==> config.mk <==
export PLATFORM = asap7
export DESIGN_NAME = mips_multicycle_ctrl_flat
export DESIGN_NICKNAME = d
export VERILOG_FILES = /design/src/rtl/mips_multicycle_ctrl_if.sv /design/src/rtl/mips_multicycle_ctrl.sv /design/src/flat_wrapper.sv
export SDC_FILE = /design/constraint.sdc
export NUM_CORES = 1
export LEC_CHECK = 0
export BUFFER_PORTS_ARGS = -buffer_cell BUFx2_ASAP7_75t_R
export CAP_MARGIN = 20
export CORE_ASPECT_RATIO = 1.25
export CORE_MARGIN = 1
export CORE_UTILIZATION = 35
export CORNER = TC
export DETAILED_ROUTE_END_ITERATION = 7
export PLACE_DENSITY_LB_ADDON = 0.1
export SETUP_SLACK_MARGIN = 15.0
export SLEW_MARGIN = 25
export SYNTH_ARGS = -nofsm -noshare
export SYNTH_HDL_FRONTEND = slang
export SYNTH_SLANG_ARGS = --single-unit
==> constraint.sdc <==
# times in ps, capacitances in fF
create_clock -name clk -period 430 [get_ports clk]
set_input_delay 0 -clock clk [delete_from_list [all_inputs] [get_ports clk]]
set_output_delay 0 -clock clk [all_outputs]
set_load 2 [all_outputs]
==> src/rtl/mips_multicycle_ctrl_if.sv <==
// Control bundle between the multicycle MIPS controller and its datapath/memory.
// master = controller side; slave = datapath side.
interface mips_multicycle_ctrl_if;
    logic [5:0] op;
    logic [5:0] funct;
    logic       zero;
    logic       mem_ready;
    logic       pc_write;
    logic       ir_write;
    logic       reg_write;
    logic       mem_write;
    logic       iord;
    logic       regdst;
    logic       memtoreg;
    logic       zero_ext;
    logic       alusrca;
    logic [1:0] alusrcb;
    logic [1:0] pcsrc;
    logic [2:0] alucontrol;
    logic       bad_instr;

    modport master (
        input  op, funct, zero, mem_ready,
        output pc_write, ir_write, reg_write, mem_write, iord, regdst, memtoreg,
               zero_ext, alusrca, alusrcb, pcsrc, alucontrol, bad_instr
    );

    modport slave (
        output op, funct, zero, mem_ready,
        input  pc_write, ir_write, reg_write, mem_write, iord, regdst, memtoreg,
               zero_ext, alusrca, alusrcb, pcsrc, alucontrol, bad_instr
    );
endinterface

==> src/rtl/mips_multicycle_ctrl.sv <==
// Multicycle MIPS control FSM: Moore selects per state, stalls in FETCH/MEMRD/MEMWR on mem_ready.
// Counts retired instructions; write enables are forced low while reset is held.
module mips_multicycle_ctrl #(
    parameter int CNT_W = 32
) (
    input  logic                  clk,
    input  logic                  reset,
    mips_multicycle_ctrl_if.master bus,
    output logic [3:0]            state,
    output logic [CNT_W-1:0]      instr_count
);
    typedef enum logic [3:0] {
        S_FETCH  = 4'd0,  S_DECODE = 4'd1,  S_MEMADR = 4'd2,  S_MEMRD  = 4'd3,
        S_MEMWB  = 4'd4,  S_MEMWR  = 4'd5,  S_EXEC   = 4'd6,  S_ALUWB  = 4'd7,
        S_BRANCH = 4'd8,  S_ADDIEX = 4'd9,  S_ORIEX  = 4'd10, S_IMMWB  = 4'd11,
        S_JUMP   = 4'd12
    } state_t;

    localparam logic [5:0] OP_RTYPE = 6'h00, OP_J   = 6'h02, OP_BEQ = 6'h04, OP_BNE = 6'h05,
                           OP_ADDI  = 6'h08, OP_ORI = 6'h0D, OP_LW  = 6'h23, OP_SW  = 6'h2B;

    state_t cur, nxt;
    logic   retire;
    logic   pc_w, ir_w, reg_w, mem_w, bad;

    always_ff @(posedge clk) begin
        if (reset) begin
            cur         <= S_FETCH;
            instr_count <= '0;
        end else begin
            cur <= nxt;
            if (retire)
                instr_count <= instr_count + CNT_W'(1);
        end
    end

    assign state = cur;

    always_comb begin
        nxt            = S_FETCH;
        retire         = 1'b0;
        pc_w           = 1'b0;
        ir_w           = 1'b0;
        reg_w          = 1'b0;
        mem_w          = 1'b0;
        bad            = 1'b0;
        bus.iord       = 1'b0;
        bus.regdst     = 1'b0;
        bus.memtoreg   = 1'b0;
        bus.zero_ext   = 1'b0;
        bus.alusrca    = 1'b0;
        bus.alusrcb    = 2'b00;
        bus.pcsrc      = 2'b00;
        bus.alucontrol = 3'b010;
        case (cur)
            S_FETCH: begin
                bus.alusrcb = 2'b01;
                pc_w        = bus.mem_ready;
                ir_w        = bus.mem_ready;
                nxt         = bus.mem_ready ? S_DECODE : S_FETCH;
            end
            S_DECODE: begin
                bus.alusrcb = 2'b11;
                case (bus.op)
                    OP_LW, OP_SW:   nxt = S_MEMADR;
                    OP_BEQ, OP_BNE: nxt = S_BRANCH;
                    OP_ADDI:        nxt = S_ADDIEX;
                    OP_ORI:         nxt = S_ORIEX;
                    OP_J:           nxt = S_JUMP;
                    OP_RTYPE: begin
                        case (bus.funct)
                            6'h20, 6'h22, 6'h24, 6'h25, 6'h2A: nxt = S_EXEC;
                            default:                           bad = 1'b1;
                        endcase
                    end
                    default:        bad = 1'b1;
                endcase
            end
            S_MEMADR: begin
                bus.alusrca = 1'b1;
                bus.alusrcb = 2'b10;
                nxt         = (bus.op == OP_SW) ? S_MEMWR : S_MEMRD;
            end
            S_MEMRD: begin
                bus.iord = 1'b1;
                nxt      = bus.mem_ready ? S_MEMWB : S_MEMRD;
            end
            S_MEMWB: begin
                bus.memtoreg = 1'b1;
                reg_w        = 1'b1;
                retire       = 1'b1;
            end
            S_MEMWR: begin
                // Strobe stays up for the whole wait; retire on the completing cycle.
                bus.iord = 1'b1;
                mem_w    = 1'b1;
                retire   = bus.mem_ready;
                nxt      = bus.mem_ready ? S_FETCH : S_MEMWR;
            end
            S_EXEC: begin
                bus.alusrca = 1'b1;
                nxt         = S_ALUWB;
                case (bus.funct)
                    6'h22:   bus.alucontrol = 3'b110;
                    6'h24:   bus.alucontrol = 3'b000;
                    6'h25:   bus.alucontrol = 3'b001;
                    6'h2A:   bus.alucontrol = 3'b111;
                    default: bus.alucontrol = 3'b010;
                endcase
            end
            S_ALUWB: begin
                bus.regdst = 1'b1;
                reg_w      = 1'b1;
                retire     = 1'b1;
            end
            S_BRANCH: begin
                bus.alusrca    = 1'b1;
                bus.alucontrol = 3'b110;
                bus.pcsrc      = 2'b01;
                pc_w           = (bus.op == OP_BNE) ? ~bus.zero : bus.zero;
                retire         = 1'b1;
            end
            S_ADDIEX: begin
                bus.alusrca = 1'b1;
                bus.alusrcb = 2'b10;
                nxt         = S_IMMWB;
            end
            S_ORIEX: begin
                bus.alusrca    = 1'b1;
                bus.alusrcb    = 2'b10;
                bus.zero_ext   = 1'b1;
                bus.alucontrol = 3'b001;
                nxt            = S_IMMWB;
            end
            S_IMMWB: begin
                reg_w  = 1'b1;
                retire = 1'b1;
            end
            S_JUMP: begin
                bus.pcsrc = 2'b10;
                pc_w      = 1'b1;
                retire    = 1'b1;
            end
            default: nxt = S_FETCH;
        endcase
    end

    assign bus.pc_write  = pc_w  & ~reset;
    assign bus.ir_write  = ir_w  & ~reset;
    assign bus.reg_write = reg_w & ~reset;
    assign bus.mem_write = mem_w & ~reset;
    assign bus.bad_instr = bad   & ~reset;
endmodule

==> src/flat_wrapper.sv <==
// flat-port wrapper written by rule: the top's interface ports become plain ports
module mips_multicycle_ctrl_flat 
#(
    parameter int CNT_W = 32
)
  (clk, reset, state, instr_count, bus_op, bus_funct, bus_zero, bus_mem_ready, bus_pc_write, bus_ir_write, bus_reg_write, bus_mem_write, bus_iord, bus_regdst, bus_memtoreg, bus_zero_ext, bus_alusrca, bus_alusrcb, bus_pcsrc, bus_alucontrol, bus_bad_instr);
  mips_multicycle_ctrl_if bus_i ();
  input  logic clk;
  input  logic reset;
  output logic [3:0] state;
  output logic [CNT_W-1:0] instr_count;
  input wire logic [$bits(bus_i.op)-1:0] bus_op;
  input wire logic [$bits(bus_i.funct)-1:0] bus_funct;
  input wire logic [$bits(bus_i.zero)-1:0] bus_zero;
  input wire logic [$bits(bus_i.mem_ready)-1:0] bus_mem_ready;
  output wire logic [$bits(bus_i.pc_write)-1:0] bus_pc_write;
  output wire logic [$bits(bus_i.ir_write)-1:0] bus_ir_write;
  output wire logic [$bits(bus_i.reg_write)-1:0] bus_reg_write;
  output wire logic [$bits(bus_i.mem_write)-1:0] bus_mem_write;
  output wire logic [$bits(bus_i.iord)-1:0] bus_iord;
  output wire logic [$bits(bus_i.regdst)-1:0] bus_regdst;
  output wire logic [$bits(bus_i.memtoreg)-1:0] bus_memtoreg;
  output wire logic [$bits(bus_i.zero_ext)-1:0] bus_zero_ext;
  output wire logic [$bits(bus_i.alusrca)-1:0] bus_alusrca;
  output wire logic [$bits(bus_i.alusrcb)-1:0] bus_alusrcb;
  output wire logic [$bits(bus_i.pcsrc)-1:0] bus_pcsrc;
  output wire logic [$bits(bus_i.alucontrol)-1:0] bus_alucontrol;
  output wire logic [$bits(bus_i.bad_instr)-1:0] bus_bad_instr;
  assign bus_i.op = bus_op;
  assign bus_i.funct = bus_funct;
  assign bus_i.zero = bus_zero;
  assign bus_i.mem_ready = bus_mem_ready;
  assign bus_pc_write = bus_i.pc_write;
  assign bus_ir_write = bus_i.ir_write;
  assign bus_reg_write = bus_i.reg_write;
  assign bus_mem_write = bus_i.mem_write;
  assign bus_iord = bus_i.iord;
  assign bus_regdst = bus_i.regdst;
  assign bus_memtoreg = bus_i.memtoreg;
  assign bus_zero_ext = bus_i.zero_ext;
  assign bus_alusrca = bus_i.alusrca;
  assign bus_alusrcb = bus_i.alusrcb;
  assign bus_pcsrc = bus_i.pcsrc;
  assign bus_alucontrol = bus_i.alucontrol;
  assign bus_bad_instr = bus_i.bad_instr;
  mips_multicycle_ctrl #(.CNT_W(CNT_W)) u_core (.clk(clk), .reset(reset), .bus(bus_i), .state(state), .instr_count(instr_count));
endmodule
# After elaboration in Yosys (flattened, before gate mapping)
# Cells that the tools add are included.
totals:
  regBits: 36
  latchBits: 0
  ramBits: 0
  mem_bits_ro: 0
  inputBits: 16
  wordCells: 71
  mem_count: 0
classes:
  add_sub_neg: 1
  n_mul: 0
  div: 0
  magnitude_cmp: 0
  n_eq_ne: 24
  shift: 0
  mux: 25
  bitwise: 7
  reduce_logical: 12
ops:
  columns: ["cell", "count"]
  rows:
  - ["== test 6 bit, second input constant", 7]
  - ["adder 32 x 1 -> 32 bit, second input constant", 1]
  - ["case mux 4 bit (7 select lines)", 1]
  - ["case mux 4 bit (6 select lines)", 1]
  - ["== test 4 bit, second input constant", 5]
  - ["== test 4 x 3 -> 1 bit, second input constant", 4]
  - ["OR reduction 5 bit", 3]
  - ["== test 6 x 3 -> 1 bit, second input constant", 2]
  - ["== test 6 x 4 -> 1 bit, second input constant", 2]
  - ["two-way mux 1 bit", 12]
  - ["two-way mux 3 bit", 4]
  - ["case mux 3 bit (4 select lines)", 1]
  - ["case mux 3 bit (3 select lines)", 1]
  - ["== test 4 x 2 -> 1 bit, second input constant", 2]
  - ["OR reduction 2 bit", 4]
  - ["OR reduction 7 bit", 1]
  - ["== test 6 x 2 -> 1 bit, second input constant", 1]
  - ["logical NOT 6 bit", 1]
  - ["case mux 2 bit (3 select lines)", 1]
  - ["OR reduction 3 bit", 2]
  - ["bitwise AND 1 bit", 5]
  - ["== test 4 x 1 -> 1 bit, second input constant", 1]
  - ["logical NOT 4 bit", 1]
  - ["case mux 1 bit (2 select lines)", 2]
  - ["other kinds (3)", 4]

# Depth between registers and ports, before layout
# Gate-level depths: netlist of the first run.
logic_depth:
  word_depth: 6
  ltp_mapped: 8
  mapped_depth_nobuf: 6

# Worst setup path after synthesis of the first run
# No wires, ideal clock.
synth_path:
  path_type: "reg2reg"
  from: "reg u_core.instr_count[7]"
  to: "reg u_core.instr_count[19]"
  arrival_time_ps: 315.1
  required_time_ps: 408.5
  slack_ps: 93.4
  stages_incl_launch_ff: 8
  synth_period_minus_slack_ps: 336.6
  path_cell_list: "DFFHQNx1 OR4x1 OR5x1 OR2x2 OR3x2 BUFx12f OR3x1 AOI21x1"
synth_between:
  elab_chain_cells: 1
synth_rtl:
  columns: ["item", "line", "source"]
  rows:
  - ["start: declaration", "mips_multicycle_ctrl.sv:10", "output logic [CNT_W-1:0] instr_count"]
  - ["start signal: assignment", "mips_multicycle_ctrl.sv:33", "instr_count <= instr_count + CNT_W'(1);"]
  - ["adder 32 x 1 -> 32 bit", "mips_multicycle_ctrl.sv:33", null]
# Every way passes these cells.
# A chain may end at the register's enable or synchronous reset.

# Worst setup path in the final report of the first run
layout_path:
  from: "reg u_core.instr_count[7]"
  to: "reg u_core.instr_count[16]"
# The elaborated chain is that of the path after synthesis.

==> reports/qor.csv, run 1 <==
metric;value;unit
postCtsSetupRepairBufs;0;
tightest_slew;120.0;ps
routed_via_density;6.492;
drive_gt1_frac;0.3892;
grt_pass1_vias;2942;
critPathMaxFanout;16;
layout.area.seq;10.50;µm²
cts-resized-gates;0;
synthesis.area;36.65;µm²
fin_hold_ws;2.241;ps
vias;3064;
dieHeight;13.44;µm
synth.distinct_cells;32;
p_per_area;4460;nW/µm²
finalWirelength;816;µm
final_max_slew_viol_count;0;
place.gp.congestion;0.5154;
cts-root-buf;BUFx4;
initial_utilization;0.3542;
max-cap-violations;0;
r2r_slack;70;ps
synth_fp_nets;334;
fin_crit_sh;0.8372;
synth_cells;318;
postSynthAreaPerCell;0.1153;µm²
dieArea;149.9;µm²
yosysSeqAreaShare;0.2864;
clk_pin_slew;26;ps
slowest_stage;DFFHQNx1;
slew_headroom;0.6249;
critPathKind;flop to flop;
ys_seq_elements;36;
cts_tree;built;
antenna_cells;0;
clk_path_buf_depth;2;
dr.pass1.iters;3;
max_freq;2778;MHz
cts_hold_buf;3;
core;103.5;µm²
grt_max_degree;20;
worst_slack;69.99;ps
grt_pass1_wl;1.324;mm
skew;4.105;ps
yosys_warnings;1;
drtIter0Drc;44;
fill_cells;603;
critical-path-max-stage-delay;73;ps
nNetsFinal;403;
path_cells;OR4x1 > OR5x1 > OR2x2 > OR3x2 > OR4x2 > AOI21x1;
grt_setup_unrepaired;false;
drc_errors;0;
leakagePower;43.22;nW
crit_arrival;403;ps
layout-area-overhead-vs-synth;21.48;%
cp_num_buf_inv;0;
antenna_left;0;
post-place-cells;461;
fin_tns_setup;0;ps
critPathTopFamily;simple AND/OR/NAND/NOR gates;
hpwl;633.6;µm
cts_num_sinks;36;
outcome;complete, no violations;
fp-row-count;42;
hold_violations;0;
avgRoutedWirePerCell;1.729;µm
place_ws;70.54;ps
setup_viol;0;
cts_inserted_buffers;5;
final-instance-count-excl-fill;472;
die_w;11.15;µm
grt_use_total;0.06674;
multi_input_area;22.54;µm²
crit_required;473;ps
cp-start-kind;flop;
crit_path_end_kind;flop;
finalCoreUtilization;0.4303;
worstSkewPairLatency;57;ps
ir_drop;0.001938;V
min_period;360.0;ps
overflow;0;
ios;69;
portBuffers;68;
worstHoldPathType;input port to flop;
htree_levels;2;
-- worst paths after layout --
check / from / end / cells after the start
setup / recovery: u_core.instr_count[7]$_SDFFE_PP0P_ / u_core.instr_count[16]$_SDFFE_PP0P_ / 6
hold / removal: bus_op[3] / u_core.state[2]$_SDFF_PP0_ / 4
setup reg to reg: u_core.instr_count[7]$_SDFFE_PP0P_ / u_core.instr_count[16]$_SDFFE_PP0P_ / 6
hold reg to reg: u_core.instr_count[6]$_SDFFE_PP0P_ / u_core.instr_count[6]$_SDFFE_PP0P_ / 1
-- tightest hold or removal path: stages --
cell,delay (ps)
BUFx2,21
OR3x1,23
NAND2x1,9
AO22x1,19
-- cell families after synthesis --
family / share of synthesized area
flip-flops: 0.2864
buffers and inverters: 0.09865
adder cells (fa/ha/maj): 0.003580
AO/OA/AOI/OAI: 0.2176
AND/OR/NAND/NOR: 0.3500
XOR/XNOR: 0.04375
-- cell usage after synthesis --
master / number / share of area
INVx1: 45 / 0.054
BUFx2: 13 / 0.026
AO32x1: 2 / 0.0064
AND5x1: 3 / 0.0095
OA211x2: 5 / 0.016
AND3x1: 23 / 0.055
OAI21x1: 17 / 0.054
NAND2x1: 10 / 0.024
OR3x1: 28 / 0.067
AND4x1: 5 / 0.014
NOR2x1: 8 / 0.019
XOR2x2: 2 / 0.0088
OR5x1: 7 / 0.022
DFFHQNx1: 36 / 0.29
BUFx12f: 1 / 0.0072
OA21x2: 15 / 0.042
INVx2: 3 / 0.0048
AO21x1: 15 / 0.036
NOR3x1: 6 / 0.026
BUFx3: 3 / 0.0072
OAI22x1: 1 / 0.0040
XNOR2x2: 8 / 0.035
AO22x1: 4 / 0.014
OR4x2: 3 / 0.0095
AND2x2: 16 / 0.038
OR3x2: 1 / 0.0028
AOI21x1: 10 / 0.032
AOI211x1: 2 / 0.0095
OR2x2: 10 / 0.024
OR4x1: 14 / 0.039
AO221x1: 1 / 0.0040
MAJx2: 1 / 0.0036
-- through the flow --
step / instance area (µm²) / power, mW
6_report: 44.53 / 0.1986
5_1_grt: 44.53 / 0.2032
4_1_cts: 44.53 / 0.2001
3_5_place_dp: 43.29 / 0.1235
3_3_place_gp: 43.29 / 0.1234
2_1_floorplan: 36.65 / 0.1169
-- registers in the layout, summed over array words and instances (netlist names) --
name,flops
u_core.instr_count,32
u_core.state,4
-- final cells by class --
| class | count | share of cell area |
|---|---|---|
| multi-input cells | 217 | 0.5062 |
| flip-flops and latches | 36 | 0.2358 |
| repair buffers | 79 | 0.1320 |
| well taps | 84 | 0.05501 |
| inverters | 48 | 0.04813 |
| clock buffers | 7 | 0.02063 |
| clock inverters | 1 | 0.002292 |
-- cells in the final DEF (no fill, tap or decap), drive strengths merged --
cell    count
BUF        86
INV        49
DFFHQN     36
OR3        29
AND3       23
OAI21      17
OR4        17
AND2       16
AO21       15
OA21       15
NAND2      10
AOI21      10
OR2        10
NOR2        8
XNOR2       8
OR5         7
NOR3        6
AND4        5
OA211       5
AO22        4
AND5        3
XOR2        2
AOI211      2
AO32        2
OAI22       1
MAJ         1
AO221       1
-- power by group --
part / internal, mW / switching [mW]
combinational: 0.00902 / 0.0114
clock: 0.0419 / 0.0372
sequential: 0.0988 / 0.000303
total: 0.150 / 0.0488
-- layer usage --
layer  up-vias  GRT usage  wire length [µm]
M7           -          0                 0
M6           0          0                 0
M5           0    0.02083                31
M4          38    0.02570                59
M3         136     0.1403               415
M2        1641     0.1366               310
M1        1249          -                 -
(Power assumes the default switching activity.)
==> run 2: changes to the inputs <==
==> constraint.sdc (replaced) <==
# times in ps, capacitances in fF
create_clock -name clk -period 349 [get_ports clk]
set_input_delay 0 -clock clk [delete_from_list [all_inputs] [get_ports clk]]
set_output_delay 0 -clock clk [all_outputs]
set_load 2 [all_outputs]
==> run 2 against run 1 <==
Compared with the run above: maximum frequency up 11%; sequential power up 23%; register-to-register slack worse by 45 ps; global-route usage up 0.059 points; worst setup slack worse by 45 ps; worst hold slack better by 1.2 ps; non-clock buffer count up 9; critical endpoint is now u_core.instr_count[28]$_SDFFE_PP0P_; largest cell class unchanged; largest power group unchanged.
==> reports/qor.csv, run 2 (synthesis gave the netlist of run 1 again) <==
metric;value;unit;change
outcome;complete, no violations;;
min_period;324.0;ps;-36.05 ps
cts_num_sinks;36;;unchanged
fp-row-count;42;;unchanged
setup_viol;0;;unchanged
path_cells;OR4x1 > OR5x1 > OR2x2 > OR3x2 > BUFx3 > OR3x1 > AOI21x1;;
crit_path_end_kind;flop;;
grt_max_degree;18;;-10%
slew_headroom;0.6138;;-0.01114
final_max_slew_viol_count;0;;unchanged
max_freq;3087;MHz;+11%
dr.pass1.iters;4;;+1
grt_pass1_wl;1.328;mm;+0.30%
layout-area-overhead-vs-synth;22.83;%;
cts_tree;built;;
routed_via_density;6.352;;-2.1%
ir_drop;0.002171;V;+12%
grt_pass1_vias;2965;;+0.78%
cts-root-buf;BUFx4;;
cts-resized-gates;0;;unchanged
clk_pin_slew;21;ps;-4 ps
crit_required;391;ps;-82 ps
portBuffers;68;;unchanged
avgRoutedWirePerCell;1.708;µm;-1.2%
fin_tns_setup;0;ps;unchanged
cts_inserted_buffers;5;;unchanged
place.gp.congestion;0.5345;;+3.7%
grt_setup_unrepaired;false;;
fill_cells;605;;+0.33%
grt_use_total;0.06733;;+0.0005926
core;103.5;µm²;unchanged
skew;3.323;ps;-0.7818 ps
ios;69;;unchanged
p_per_area;4979;nW/µm²;+12%
overflow;0;;unchanged
worstSkewPairLatency;55;ps;-2 ps
nNetsFinal;412;;+2.2%
htree_levels;2;;unchanged
antenna_cells;0;;unchanged
dieArea;149.9;µm²;unchanged
crit_arrival;366;ps;-37 ps
critPathKind;flop to flop;;
cp-start-kind;flop;;
mostFrequentLayoutCell;BUFx2;;
finalWirelength;820;µm;+0.49%
worstHoldPathType;input port to flop;;
fin_crit_sh;0.9283;;+0.09103
drive_gt1_frac;0.4015;;+0.01234
die_w;11.15;µm;unchanged
dieHeight;13.44;µm;unchanged
vias;3049;;-0.49%
largest_reg_flops;32;;unchanged
leakagePower;44.49;nW;+2.9%
antenna_left;0;;unchanged
drtIter0Drc;59;;+34%
slowest_stage;DFFHQNx1;;
critPathTopFamily;simple AND/OR/NAND/NOR gates;;
clk_path_buf_depth;2;;unchanged
cp_num_buf_inv;1;;+1
hpwl;652.1;µm;+2.9%
total_power;0.2242;mW;+13%
final_cell_mix;BUFx2 (72), INVx1 (45), DFFHQNx1 (36);;
critical-path-max-stage-delay;64;ps;-8 ps
drc_errors;0;;unchanged
tightest_slew;123.6;ps;+3.566 ps
initial_utilization;0.3542;;unchanged
hold_violations;0;;unchanged
max-cap-violations;0;;unchanged
critPathMaxFanout;15;;-1
largest-register;u_core.instr_count;;
## run 2: cell types whose count changed in the layout (fill, tap and decap cells not counted), sizes merged
cell,change
BUF,+9
INV,-1
## run 2: per-stage QoR
stage | util | cells | hold slack, ps | worst slack [ps] | instance area, µm²
final | 0.4351 | 480 | 3.480 | 25.04 | 45.02
after global routing | 0.4351 | 480 | 4.353 | 15.99 | 45.02
after CTS | 0.4351 | 480 | 3.637 | 25.01 | 45.02
after detailed placement | 0.4250 | 469 | 40.53 | 26.36 | 43.99
after global placement | 0.4250 | 469 | 40.42 | 28.99 | 43.99
after floorplan | - | 318 | 9.107 | 14.18 | 36.65
## run 2: path summary, 6_finish.rpt
kind / from / to / slack, ps / cells after the start
hold reg to reg: u_core.instr_count[6]$_SDFFE_PP0P_ / u_core.instr_count[6]$_SDFFE_PP0P_ / 56 / 1
hold / removal: bus_op[3] / u_core.state[2]$_SDFF_PP0_ / 3 / 4
setup / recovery: u_core.instr_count[8]$_SDFFE_PP0P_ / u_core.instr_count[28]$_SDFFE_PP0P_ / 25 / 7
setup reg to reg: u_core.instr_count[8]$_SDFFE_PP0P_ / u_core.instr_count[28]$_SDFFE_PP0P_ / 25 / 7
## run 2: area by class of cell
type	count	area, µm²	share of cell area
clock buffer	7	0.7436	0.01652
inverter	48	2.143	0.04760
multi-input combinational	217	22.54	0.5006
sequential	36	10.50	0.2332
tap	84	2.449	0.05440
timing repair buffer	88	6.648	0.1477
## run 2: worst register-to-register path, stage by stage, from the launching register on
cell and delay [ps]:
DFFHQNx1 64, OR4x1 42, OR5x1 54, OR2x2 30, OR3x2 34, BUFx3 34, OR3x1 40, AOI21x1 13
## run 2: repair_timing
item,CTS,global route
setup buffers,0,0
hold buffers,4,0
endpoints found under the setup margin,0,0
hold endpoints to repair,9,0
## run 2: per-layer routing
layer  routed length [µm]  vias to the layer above  global-route usage
M2                    313                     1625              0.1366
M1                      -                     1266                   -
M5                     23                        0             0.01694
M7                      0                        -                   0
M3                    423                      124              0.1448
M4                     60                       34             0.02679
M6                      0                        0                   0
## run 2: where the power goes
part           switching (mW)  total (mW)  internal [mW]
clock                  0.0403      0.0768         0.0364
sequential           0.000304       0.122          0.122
combinational          0.0140      0.0253         0.0113
total                  0.0546       0.224          0.170
==> run 3: changes to the inputs <==
--- a/config.mk
+++ b/config.mk
@@ -11,6 +11,7 @@
 export CORE_MARGIN = 1
 export CORE_UTILIZATION = 35
 export CORNER = TC
+export CTS_BUF_LIST = BUFx2_ASAP7_75t_R BUFx4_ASAP7_75t_R BUFx8_ASAP7_75t_R
 export DETAILED_ROUTE_END_ITERATION = 7
 export PLACE_DENSITY_LB_ADDON = 0.1
 export SETUP_SLACK_MARGIN = 15.0
@@ -18,3 +19,4 @@
 export SYNTH_ARGS = -nofsm -noshare
 export SYNTH_HDL_FRONTEND = slang
 export SYNTH_SLANG_ARGS = --single-unit
+export TNS_END_PERCENT = 10
==> run 3 against run 2 <==
Compared with the run above: clock power rose by 15%; critical path depth unchanged; routed wire length up 1.2%; largest power group unchanged; highest routed layer unchanged.
==> reports/qor.csv, run 3 (synthesis gave the netlist of run 1 again) <==
metric;value;unit;change
worstHoldPathType;input port to flop;;
ios;69;;unchanged
nNetsFinal;411;;-0.24%
switching_share;0.2396;;-0.004091
grt_max_degree;21;;+3
crit_path_end_kind;flop;;
final_cell_mix;BUFx2 (72), INVx1 (45), DFFHQNx1 (36);;
grt_pass1_vias;3007;;+1.4%
m2Wirelength;311;µm;-0.64%
top_layer;M5;;
cts-resized-gates;0;;unchanged
cts_tree;built;;
post-place-cells;468;;-0.21%
max_freq;3104;MHz;+0.57%
postCtsSetupRepairBufs;0;;unchanged
fill_cells;606;;+0.17%
cts-root-buf;BUFx4;;
critPathMaxFanout;15;;unchanged
layout-area-overhead-vs-synth;23.11;%;
setup_viol;0;;unchanged
critical-path-max-stage-delay;63;ps;about the same
largest-register;u_core.instr_count;;
initial_utilization;0.3542;;unchanged
min_period;322.1;ps;-1.843 ps
critPathKind;flop to flop;;
dieHeight;13.44;µm;unchanged
pwr-share-seq;0.518;;-0.027
worstSkewPairLatency;56;ps;about the same
portBuffers;68;;unchanged
path_cells;OR4x1 > OR5x1 > OR2x2 > OR3x2 > BUFx3 > OR3x1 > AOI21x1;;
clk_path_buf_depth;2;;unchanged
fp-row-count;42;;unchanged
leakagePower;44.57;nW;+0.16%
switchingPower;0.05646;mW;+3.4%
place.gp.congestion;0.5251;;-1.8%
slew_headroom;0.6127;;-0.001115
drtIter0Drc;48;;-19%
hpwl;659;µm;+1.1%
max-cap-violations;0;;unchanged
fin_crit_sh;0.9230;;-0.005281
overflow;0;;unchanged
clk_pin_slew;22;ps;about the same
cp_num_buf_inv;1;;unchanged
antenna_left;0;;unchanged
crit_required;392;ps;about the same
internal-power;0.1792;mW;+5.7%
critPathTopFamily;simple AND/OR/NAND/NOR gates;;
skew;4.056;ps;+0.7334 ps
grt_use_total;0.06797;;+0.0006340
placed_cell_area;43.90;µm²;-0.20%
p_per_area;5223;nW/µm²;+4.9%
mostFrequentLayoutCell;BUFx2;;
drive_gt1_frac;0.4015;;unchanged
ir_drop;0.002095;V;-3.5%
cts_num_sinks;36;;unchanged
routed_via_density;6.338;;-0.23%
hold_violations;0;;unchanged
largest_reg_flops;32;;unchanged
crit_arrival;366;ps;about the same
wl_m3;430;µm;+1.7%
tightest_slew;123.9;ps;+0.3567 ps
drc_errors;0;;unchanged
p_comb_frac;0.108;;-0.005
htree_levels;2;;unchanged
grt_setup_unrepaired;false;;
cts_inserted_buffers;5;;unchanged
clockPowerShare;0.374;;+0.032
dr.pass1.iters;4;;unchanged
fin_tns_setup;0;ps;unchanged
outcome;complete, no violations;;
wl_m4;61;µm;+1.7%
die_w;11.15;µm;unchanged
cp-start-kind;flop;;
grt_pass1_wl;1.343;mm;+1.1%
antenna_cells;0;;unchanged
core;103.5;µm²;unchanged
vias;3042;;-0.23%
fin_hold_ws;4.255;ps;+0.7750 ps
final_area;45.13;µm²;+0.23%
dieArea;149.9;µm²;unchanged
slowest_stage;DFFHQNx1;;
avgRoutedWirePerCell;1.729;µm;+1.2%
finalWirelength;830;µm;+1.2%
final_max_slew_viol_count;0;;unchanged
final-instance-count-excl-fill;480;;unchanged
[run 3: tightest hold or removal path: cells and delay by family]
kind	cells	cell delay, ps
simple gates	2	33
compound gates	1	19
buf+inv	1	21
[run 3: cell type report]
cell class | instances | area, µm² | area share
Sequential cell | 36 | 10.50 | 0.2326
Clock inverter | 1 | 0.07290 | 0.001616
Clock buffer | 7 | 0.8602 | 0.01906
Multi-Input combinational cell | 217 | 22.54 | 0.4995
Tap cell | 84 | 2.449 | 0.05428
Inverter | 48 | 2.143 | 0.04750
Timing Repair Buffer | 87 | 6.561 | 0.1454
[run 3: power by group through the flow]
stage | clock [mW] | sequential [mW] | combinational [mW]
floorplan | 0 | 0.127 | 0.0167
finish | 0.0883 | 0.122 | 0.0253
global route | 0.0937 | 0.122 | 0.0268
detailed placement | 0 | 0.127 | 0.0248
global placement | 0 | 0.127 | 0.0248
CTS | 0.0904 | 0.122 | 0.0256
[run 3: stage by stage]
stage / worst slack, ps / power [mW] / utilization
6_report: 26.88 / 0.2357 / 0.4360
5_1_grt: 17.82 / 0.2425 / 0.4360
4_1_cts: 27.17 / 0.2381 / 0.4360
3_5_place_dp: 27.14 / 0.1521 / 0.4242
3_3_place_gp: 29.80 / 0.1521 / 0.4242
2_1_floorplan: 14.18 / 0.1440 / -
[run 3: worst paths after layout]
kind	from	to	slack (ps)	cells past startpoint
max	u_core.instr_count[8]$_SDFFE_PP0P_	u_core.instr_count[28]$_SDFFE_PP0P_	27	7
min	bus_op[3]	u_core.state[2]$_SDFF_PP0_	4	4
max reg2reg	u_core.instr_count[8]$_SDFFE_PP0P_	u_core.instr_count[28]$_SDFFE_PP0P_	27	7
min reg2reg	u_core.instr_count[6]$_SDFFE_PP0P_	u_core.instr_count[6]$_SDFFE_PP0P_	56	1
[run 3: metal layers]
layer  global-route usage  vias to the layer above
M1                      -                     1265
M2                 0.1353                     1617
M3                 0.1464                      126
M4                0.02760                       34
M5                0.01917                        0
M6                      0                        0
M7                      0                        -
[run 3: timing repair]
item,4_1_cts,5_1_grt
hold buffers,4,0
setup endpoints to repair,0,0
endpoints found under the hold margin,9,0
